**src/rtl/hazard_ctrl_if.sv**
```systemverilog
// hazard_ctrl_if -- pipeline-to-hazard-controller bundle.
//
// Carries the register numbers and timing tags that the pipeline registers
// expose to the hazard controller. The bundle also carries the stall,
// md_busy and forwarding-select outputs back to the datapath. No data
// values pass through it.
//
// Modports:
//   master : pipeline side (drives register numbers/tags, receives selects)
//   slave  : hazard controller side
interface hazard_ctrl_if;
  // D stage
  logic [4:0] D_rs;
  logic [4:0] D_rt;
  logic [1:0] D_Tuse_rs;
  logic [1:0] D_Tuse_rt;
  logic       D_is_md;
  // E stage
  logic [4:0] E_rs;
  logic [4:0] E_rt;
  logic [4:0] E_A3;
  logic [1:0] E_Tnew;
  logic       E_md_start;
  logic       E_md_isdiv;
  // M stage
  logic [4:0] M_A3;
  logic [1:0] M_Tnew;
  logic [4:0] M_rt;
  // W stage
  logic [4:0] W_A3;
  // controller outputs
  logic       stall;
  logic       md_busy;
  logic [1:0] D_rs_sel;
  logic [1:0] D_rt_sel;
  logic [1:0] E_rs_sel;
  logic [1:0] E_rt_sel;
  logic       M_ForwardStoreDataMux_Sel;

  modport master (
    output D_rs, D_rt, D_Tuse_rs, D_Tuse_rt, D_is_md,
    output E_rs, E_rt, E_A3, E_Tnew, E_md_start, E_md_isdiv,
    output M_A3, M_Tnew, M_rt, W_A3,
    input  stall, md_busy, D_rs_sel, D_rt_sel, E_rs_sel, E_rt_sel,
    input  M_ForwardStoreDataMux_Sel
  );

  modport slave (
    input  D_rs, D_rt, D_Tuse_rs, D_Tuse_rt, D_is_md,
    input  E_rs, E_rt, E_A3, E_Tnew, E_md_start, E_md_isdiv,
    input  M_A3, M_Tnew, M_rt, W_A3,
    output stall, md_busy, D_rs_sel, D_rt_sel, E_rs_sel, E_rt_sel,
    output M_ForwardStoreDataMux_Sel
  );
endinterface

```
**src/rtl/hazard_ctrl.sv**
```systemverilog
// hazard_ctrl -- central hazard controller for the five-stage pipeline.
//
// This module decides D-stage stalls from Tuse/Tnew comparisons and from the
// multiply/divide busy counter. It also drives every forwarding-mux select.
// It sees only register numbers and timing tags.
//
// Ports:
//   clk   : pipeline clock
//   reset : synchronous, active-high reset
//   hz    : hazard_ctrl_if.slave bundle. It carries the D/E/M/W register
//           numbers, Tuse/Tnew tags and mult/div start to this module. It
//           returns stall, md_busy, the D/E operand selects and the M-stage
//           store-data select.
module hazard_ctrl #(
  parameter int MULT_CYCLES = 5,
  parameter int DIV_CYCLES  = 10
) (
  input  logic clk,
  input  logic reset,
  hazard_ctrl_if.slave hz
);

  typedef enum logic {IDLE, BUSY} mdState_t;

  mdState_t   state;
  mdState_t   nextState;
  logic [3:0] count;
  logic [3:0] nextCount;
  logic [3:0] loadVal;

  // A stage only forwards/blocks a real destination; $0 is never a producer.
  function automatic logic hits(input logic [4:0] a3, input logic [4:0] r);
    return (r != 5'd0) && (a3 == r);
  endfunction

  // D operands: the E result is the youngest, so it beats M. W needs no path
  // because the register file writes through to its read ports.
  function automatic logic [1:0] dSel(input logic [4:0] r,
                                      input logic [4:0] eA3, input logic [1:0] eTnew,
                                      input logic [4:0] mA3, input logic [1:0] mTnew);
    if (hits(eA3, r) && (eTnew == 2'd0))      return 2'd1;
    else if (hits(mA3, r) && (mTnew == 2'd0)) return 2'd2;
    else                                      return 2'd0;
  endfunction

  function automatic logic [1:0] eSel(input logic [4:0] r,
                                      input logic [4:0] mA3, input logic [1:0] mTnew,
                                      input logic [4:0] wA3);
    if (hits(mA3, r) && (mTnew == 2'd0)) return 2'd1;
    else if (hits(wA3, r))               return 2'd2;
    else                                 return 2'd0;
  endfunction

  // Tuse = 3 (unused operand) can never be below a Tnew of at most 2, so it
  // never stalls without a dedicated term.
  logic dataStall;
  logic mdStall;

  assign dataStall = (hits(hz.E_A3, hz.D_rs) && (hz.D_Tuse_rs < hz.E_Tnew)) ||
                     (hits(hz.M_A3, hz.D_rs) && (hz.D_Tuse_rs < hz.M_Tnew)) ||
                     (hits(hz.E_A3, hz.D_rt) && (hz.D_Tuse_rt < hz.E_Tnew)) ||
                     (hits(hz.M_A3, hz.D_rt) && (hz.D_Tuse_rt < hz.M_Tnew));

  // The start cycle itself must stall too: md_busy only rises one edge later.
  assign mdStall = hz.D_is_md && (hz.E_md_start || hz.md_busy);

  assign hz.stall    = dataStall || mdStall;
  assign hz.md_busy  = (count != 4'd0);
  assign hz.D_rs_sel = dSel(hz.D_rs, hz.E_A3, hz.E_Tnew, hz.M_A3, hz.M_Tnew);
  assign hz.D_rt_sel = dSel(hz.D_rt, hz.E_A3, hz.E_Tnew, hz.M_A3, hz.M_Tnew);
  assign hz.E_rs_sel = eSel(hz.E_rs, hz.M_A3, hz.M_Tnew, hz.W_A3);
  assign hz.E_rt_sel = eSel(hz.E_rt, hz.M_A3, hz.M_Tnew, hz.W_A3);
  assign hz.M_ForwardStoreDataMux_Sel = hits(hz.W_A3, hz.M_rt);

  assign loadVal = hz.E_md_isdiv ? 4'(DIV_CYCLES) : 4'(MULT_CYCLES);

  // NOTE: every always_comb output gets a default first so no path leaves it
  // unassigned, which would infer a latch.
  always_comb begin
    nextState = state;
    nextCount = count;
    unique case (state)
      IDLE: begin
        if (hz.E_md_start) begin
          nextCount = loadVal;
          nextState = (loadVal != 4'd0) ? BUSY : IDLE;
        end
      end
      BUSY: begin
        // A start while busy is normally blocked by stall. If it happens
        // anyway, the latest start wins and the count reloads.
        if (hz.E_md_start) begin
          nextCount = loadVal;
          nextState = (loadVal != 4'd0) ? BUSY : IDLE;
        end else begin
          nextCount = count - 4'd1;
          if (count == 4'd1) nextState = IDLE;
        end
      end
      default: begin
        nextState = IDLE;
        nextCount = 4'd0;
      end
    endcase
  end

  // NOTE: state registers use non-blocking assignments so every flop samples
  // pre-edge values regardless of process evaluation order.
  always_ff @(posedge clk) begin
    if (reset) begin
      state <= IDLE;
      count <= 4'd0;
    end else begin
      state <= nextState;
      count <= nextCount;
    end
  end

endmodule

```
**src/flat_wrapper.sv**
```systemverilog
// flat-port wrapper written by rule: the top's interface ports become plain ports
module hazard_ctrl_flat 
#(
  parameter int MULT_CYCLES = 5,
  parameter int DIV_CYCLES  = 10
)
  (clk, reset, hz_D_rs, hz_D_rt, hz_D_Tuse_rs, hz_D_Tuse_rt, hz_D_is_md, hz_E_rs, hz_E_rt, hz_E_A3, hz_E_Tnew, hz_E_md_start, hz_E_md_isdiv, hz_M_A3, hz_M_Tnew, hz_M_rt, hz_W_A3, hz_stall, hz_md_busy, hz_D_rs_sel, hz_D_rt_sel, hz_E_rs_sel, hz_E_rt_sel, hz_M_ForwardStoreDataMux_Sel);
  hazard_ctrl_if hz_i ();
  input  logic clk;
  input  logic reset;
  input wire logic [$bits(hz_i.D_rs)-1:0] hz_D_rs;
  input wire logic [$bits(hz_i.D_rt)-1:0] hz_D_rt;
  input wire logic [$bits(hz_i.D_Tuse_rs)-1:0] hz_D_Tuse_rs;
  input wire logic [$bits(hz_i.D_Tuse_rt)-1:0] hz_D_Tuse_rt;
  input wire logic [$bits(hz_i.D_is_md)-1:0] hz_D_is_md;
  input wire logic [$bits(hz_i.E_rs)-1:0] hz_E_rs;
  input wire logic [$bits(hz_i.E_rt)-1:0] hz_E_rt;
  input wire logic [$bits(hz_i.E_A3)-1:0] hz_E_A3;
  input wire logic [$bits(hz_i.E_Tnew)-1:0] hz_E_Tnew;
  input wire logic [$bits(hz_i.E_md_start)-1:0] hz_E_md_start;
  input wire logic [$bits(hz_i.E_md_isdiv)-1:0] hz_E_md_isdiv;
  input wire logic [$bits(hz_i.M_A3)-1:0] hz_M_A3;
  input wire logic [$bits(hz_i.M_Tnew)-1:0] hz_M_Tnew;
  input wire logic [$bits(hz_i.M_rt)-1:0] hz_M_rt;
  input wire logic [$bits(hz_i.W_A3)-1:0] hz_W_A3;
  output wire logic [$bits(hz_i.stall)-1:0] hz_stall;
  output wire logic [$bits(hz_i.md_busy)-1:0] hz_md_busy;
  output wire logic [$bits(hz_i.D_rs_sel)-1:0] hz_D_rs_sel;
  output wire logic [$bits(hz_i.D_rt_sel)-1:0] hz_D_rt_sel;
  output wire logic [$bits(hz_i.E_rs_sel)-1:0] hz_E_rs_sel;
  output wire logic [$bits(hz_i.E_rt_sel)-1:0] hz_E_rt_sel;
  output wire logic [$bits(hz_i.M_ForwardStoreDataMux_Sel)-1:0] hz_M_ForwardStoreDataMux_Sel;
  assign hz_i.D_rs = hz_D_rs;
  assign hz_i.D_rt = hz_D_rt;
  assign hz_i.D_Tuse_rs = hz_D_Tuse_rs;
  assign hz_i.D_Tuse_rt = hz_D_Tuse_rt;
  assign hz_i.D_is_md = hz_D_is_md;
  assign hz_i.E_rs = hz_E_rs;
  assign hz_i.E_rt = hz_E_rt;
  assign hz_i.E_A3 = hz_E_A3;
  assign hz_i.E_Tnew = hz_E_Tnew;
  assign hz_i.E_md_start = hz_E_md_start;
  assign hz_i.E_md_isdiv = hz_E_md_isdiv;
  assign hz_i.M_A3 = hz_M_A3;
  assign hz_i.M_Tnew = hz_M_Tnew;
  assign hz_i.M_rt = hz_M_rt;
  assign hz_i.W_A3 = hz_W_A3;
  assign hz_stall = hz_i.stall;
  assign hz_md_busy = hz_i.md_busy;
  assign hz_D_rs_sel = hz_i.D_rs_sel;
  assign hz_D_rt_sel = hz_i.D_rt_sel;
  assign hz_E_rs_sel = hz_i.E_rs_sel;
  assign hz_E_rt_sel = hz_i.E_rt_sel;
  assign hz_M_ForwardStoreDataMux_Sel = hz_i.M_ForwardStoreDataMux_Sel;
  hazard_ctrl #(.MULT_CYCLES(MULT_CYCLES), .DIV_CYCLES(DIV_CYCLES)) u_core (.clk(clk), .reset(reset), .hz(hz_i));
endmodule
```
**config.mk**
```make
export PLATFORM = ihp-sg13g2
export DESIGN_NAME = hazard_ctrl_flat
export DESIGN_NICKNAME = d
export VERILOG_FILES = /design/src/rtl/hazard_ctrl_if.sv /design/src/rtl/hazard_ctrl.sv /design/src/flat_wrapper.sv
export SDC_FILE = /design/constraint.sdc
export NUM_CORES = 1
export LEC_CHECK = 0
export ABC_CLOCK_PERIOD_IN_PS = 900
export BUFFER_PORTS_ARGS = -buffer_cell sg13g2_buf_2
export CAP_MARGIN = 40
export CORE_AREA = 25 25 88 91
export CTS_BUF_LIST = sg13g2_buf_16
export DETAILED_ROUTE_END_ITERATION = 10
export DIE_AREA = 0 0 113 116
export HOLD_SLACK_MARGIN = 0.1
export PLACE_DENSITY = 0.75
export SYNTH_ARGS = -nofsm -noshare
export SYNTH_HDL_FRONTEND = slang
export SYNTH_SLANG_ARGS = --single-unit
export TNS_END_PERCENT = 20
```
**constraint.sdc**
```tcl
create_clock -name clk -period 0.9 [get_ports clk]
set_input_delay 0.09 -clock clk [delete_from_list [all_inputs] [get_ports clk]]
set_output_delay 0.09 -clock clk [all_outputs]
set_load 0.05 [all_outputs]
```
# == Word-level counts from Yosys, hierarchy flattened ==
# Cells that the tools add are included.
# word_totals
wordCells,70
input_bits,53
output_inout_bits,11
regBits,5
# classes
bitwise,1
mux,17
reduce_logical,34
n_lt_le_gt_ge,4
n_addsub,1
n_eq_ne,11
# op_table
op,n
5-bit == test,9
5-bit nonzero test,5
1-bit logical AND,20
2-bit two-way mux,8
4-bit two-way mux,3
2-bit < comparator,4
4-bit one-hot mux with 2 select lines,1
4-bit nonzero test,2
1-bit logical OR,5
4-bit by 1-bit == test with 1-bit output (second input constant),1
2-bit zero test,2
1-bit two-way mux,4
4-bit by 1-bit subtractor with 4-bit output (second input constant),1
2-bit != test (second input constant),1
1-bit one-hot mux with 2 select lines,1
1-bit NOT,1

# == Longest topological paths before layout ==
# logic_depth
word_depth,7
mapped_depth,5
depth_no_buf,5

# == Worst setup path before layout ==
# No wires, ideal clock.
# synth_timing
path_kind,input to output
start,input port hz_M_A3[3]
end,output port hz_E_rs_sel[1]
arrival_ns,1.476
slack_ns,-0.666
required_ns,0.810
stages,4
path_buffers,0
path_cell_list,xnor2_1 nand4_1 nor4_1 nor4_1
# synth_between
elab_chain_cells,4
# synth_lines
item,line,rtl
"start, declared",flat_wrapper.sv:22,input wire logic [$bits(hz_i.M_A3)-1:0] hz_M_A3;
5-bit == test,hazard_ctrl.sv:33,return (r != 5'd0) && (a3 == r);
1-bit logical AND,hazard_ctrl.sv:33,
1-bit logical AND,hazard_ctrl.sv:49,"if (hits(mA3, r) && (mTnew == 2'd0)) return 2'd1;"
2-bit two-way mux,hazard_ctrl.sv:49,
"end, declared",flat_wrapper.sv:30,output wire logic [$bits(hz_i.E_rs_sel)-1:0] hz_E_rs_sel;
# Every way passes these cells.

# == Final worst setup path ==
# layout_timing
start,register u_core.count[3]
end,output port hz_stall
# layout_between
elab_chain_cells,4
# layout_lines
item,line,rtl
"start, declared",hazard_ctrl.sv:27,logic [3:0] count;
"start signal, assigned",hazard_ctrl.sv:115,count <= nextCount;
4-bit nonzero test,hazard_ctrl.sv:68,assign hz.md_busy = (count != 4'd0);
1-bit logical OR,hazard_ctrl.sv:65,assign mdStall = hz.D_is_md && (hz.E_md_start || hz.md_busy);
1-bit logical AND,hazard_ctrl.sv:65,
1-bit logical OR,hazard_ctrl.sv:67,assign hz.stall = dataStall || mdStall;
"end, declared",flat_wrapper.sv:26,output wire logic [$bits(hz_i.stall)-1:0] hz_stall;
# Every way passes these cells.

==> impl_metrics.env <==
export IMPL_outcome="finished, violations left"
export IMPL_violations="setup timing"
export IMPL_path_cells="nor3_2, nand2b_1, o21ai_1, o21ai_1, or4_1, buf_4"
export IMPL_cp_num_buf_inv=1
export IMPL_power_density_mw_per_mm2=488
export IMPL_drtPass1Iterations=4
export IMPL_fmaxAchievable_mhz=942
export IMPL_synth_seq_area_share=0.149
export IMPL_ys_flop_type="dfrbpq_1"
export IMPL_htreeDepth=1
export IMPL_cts_path_max_buffers=2
export IMPL_tritoncts="done"
export IMPL_cts_clk_slew_worst_paths_ps=20
export IMPL_critPathMaxFanout=2
export IMPL_drive_gt1_frac=0.357
export IMPL_cts_num_sinks=5
export IMPL_fin_nets=281
export IMPL_ant_nets=0
export IMPL_drc_errors=0
export IMPL_p_seq_frac=0.248
export IMPL_cpMostUsedCell="o21ai_1"
export IMPL_power_share_clock=0.440
export IMPL_hold_viol_final=0
export IMPL_first_global_vias=1333
export IMPL_n_antenna_cell=0
export IMPL_synth_most_common_cell="xor2_1"
export IMPL_netlist_instances=127
export IMPL_yosysUniqueCellTypes=18
export IMPL_synth_area_mm2=0.00165
export IMPL_io_pins=64
export IMPL_dpl_worst_slack_ps=-158
export IMPL_clk_latency_ps=120
export IMPL_cts_made_buffers=3
export IMPL_swShare=0.240
export IMPL_fp_dieArea_mm2=0.0131
export IMPL_finalCritPeriodShare=1.18
export IMPL_hold_class="in -> reg"
export IMPL_grt_first_pass_wirelength_um=8590
export IMPL_area_growth_pct=66.6
export IMPL_critPathSlowestCell="dfrbpq_1"
export IMPL_critPathMaxStageDelay_ps=180
export IMPL_worst_ep_required_time_ps=810
export IMPL_core_area_mm2=0.00401
export IMPL_cp_depth=6
export IMPL_worstMarginPinSlew_ps=188
export IMPL_cp_startpoint="u_core.count[3]"
export IMPL_power_frac_comb=0.312
export IMPL_startpoint_type="register"
export IMPL_postRouteWirelength_um=5800
export IMPL_viasPerCell=5.44
export IMPL_gp_congestion=0.626
export IMPL_yosys_warnings=1
export IMPL_ys_ff_latch=5
export IMPL_detail_route_wl_per_cell_um=25.6
export IMPL_power_total_uw=1340
export IMPL_yosysTopAreaCell="xor2_1"
export IMPL_drv_fanout=0
export IMPL_setup_ws_ps=-161
export IMPL_grt_total_usage=0.0593
export IMPL_ctsHoldBuffers=0
export IMPL_arrival_ps=970
export IMPL_grt_start_max_net_pins=7
export IMPL_dpl_hpwl_um=5190
export IMPL_slew_violations=0
export IMPL_fin_skew_ps=0.805
export IMPL_io_buffers=63
export IMPL_die_height_um=116
export IMPL_rsz0062_at_grt="true"
export IMPL_worstRegToRegCells=5
export IMPL_p_leak_uw=0.102
export IMPL_dr_total_vias=1234
export IMPL_r2r_start="u_core.count[0]"
export IMPL_synth_top_cells_by_count="xor2_1 (26), xnor2_1 (21), o21ai_1 (10)"
export IMPL_drt_iter0_markers=67
export IMPL_power_internal_uw=1020
export IMPL_hold_path_startpoint="reset"
export IMPL_slew_headroom=0.925
export IMPL_avgSynthCellArea_um2=13.0
export IMPL_num_tap_cells=0
export IMPL_antenna_found_initial=0
export IMPL_die_w_um=113
export IMPL_critPathCaptureType="output port"
export IMPL_synth_area_leaders="xor2_1 (23%), xnor2_1 (19%), dfrbpq_1 (15%), nor4_1 (5.9%), o21ai_1 (5.5%)"
export IMPL_p_switching_uw=322
export IMPL_layout_min_cycle_time_ps=1060
export IMPL_crit_family="simple AND/OR/NAND/NOR gates"
export IMPL_fp_row_count=17
export IMPL_finalHoldWorstSlack_ps=115
export IMPL_maxCapViolations=0
export IMPL_cts_root_buf="buf_16"
export IMPL_critPathKind="reg -> out"
export IMPL_vdd_drop_max_uv=9570
export IMPL_grt_ovfl_total=0
export IMPL_netlist_area_leader_share=0.229
export IMPL_min_path_cells=2
export IMPL_setup_violations_final=9
export IMPL_initial_core_util=0.411
## per-layer routing
layer	global-route usage	wire length, um
Metal2	0.135	2830
Metal3	0.0997	2700
Metal4	0.00633	271
Metal5	0	0
## placed cells by master, fill, tap and decap left out, drive strengths merged
master / synthesis / routed
tiehi: 1 / 5
o21ai: 10 / 10
nor3: 11 / 11
nand2b: 7 / 7
xnor2: 21 / 21
xor2: 26 / 26
nand4: 7 / 7
or4: 3 / 3
nor4: 9 / 9
nor2: 5 / 5
or2: 1 / 1
inv: 5 / 6
nand2: 3 / 3
buf: 0 / 95
nor2b: 4 / 4
a21oi: 8 / 8
nand3: 1 / 1
dfrbpq: 5 / 5
## logic make-up (layout without fill, tap and decap cells)
kind of cell,after synthesis,in the layout,share of synthesized area
and+or+nand+nor,51,51,0.317
other,1,5,0.00441
DFF,5,5,0.149
AOI/OAI and AO/OA,18,18,0.0991
buffers and inverters,5,101,0.0165
xor gates and xnor gates,47,47,0.414
## metrics by stage
stage          TNS, ps  cells  cell area [um2]   util
2_1_floorplan    -1150    131             1720      -
3_3_place_gp      -728    221             2490  0.622
4_1_cts           -788    225             2710  0.675
5_1_grt          -1500    227             2750  0.685
6_report          -845    227             2750  0.685
3_5_place_dp      -945    221             2490  0.622
## final cells by class
class	count	area (um2)
Inverter	5	27.2
Sequential cell	5	245
Clock inverter	1	5.44
Timing Repair Buffer	92	858
Tie cell	5	36.3
Fill cell	197	1260
Clock buffer	3	136
Multi-Input combinational cell	116	1440
## sequential cells by signal, indices dropped and copies added (netlist names)
name / flops
u_core.state: 1
u_core.count: 4
## final timing paths
kind	to	slack, ps
max	hz_stall	-160
max reg2reg	u_core.count[2]	30
min	u_core.state	110
min reg2reg	u_core.state	330
## timing repair
item,CTS,global route
hold endpoints to repair,0,0
setup buffers,0,2
setup endpoints to repair,9,11
resized for setup,12,3
pin swaps,2,1
## power by group through the flow
stage | sequential (uW) | combinational [uW] | clock [uW]
global placement | 331 | 380 | 0
CTS | 331 | 407 | 592
finish | 332 | 418 | 589
global route | 333 | 456 | 605
detailed placement | 332 | 396 | 0
floorplan | 332 | 199 | 0
Power figures use the tool's default switching activity.
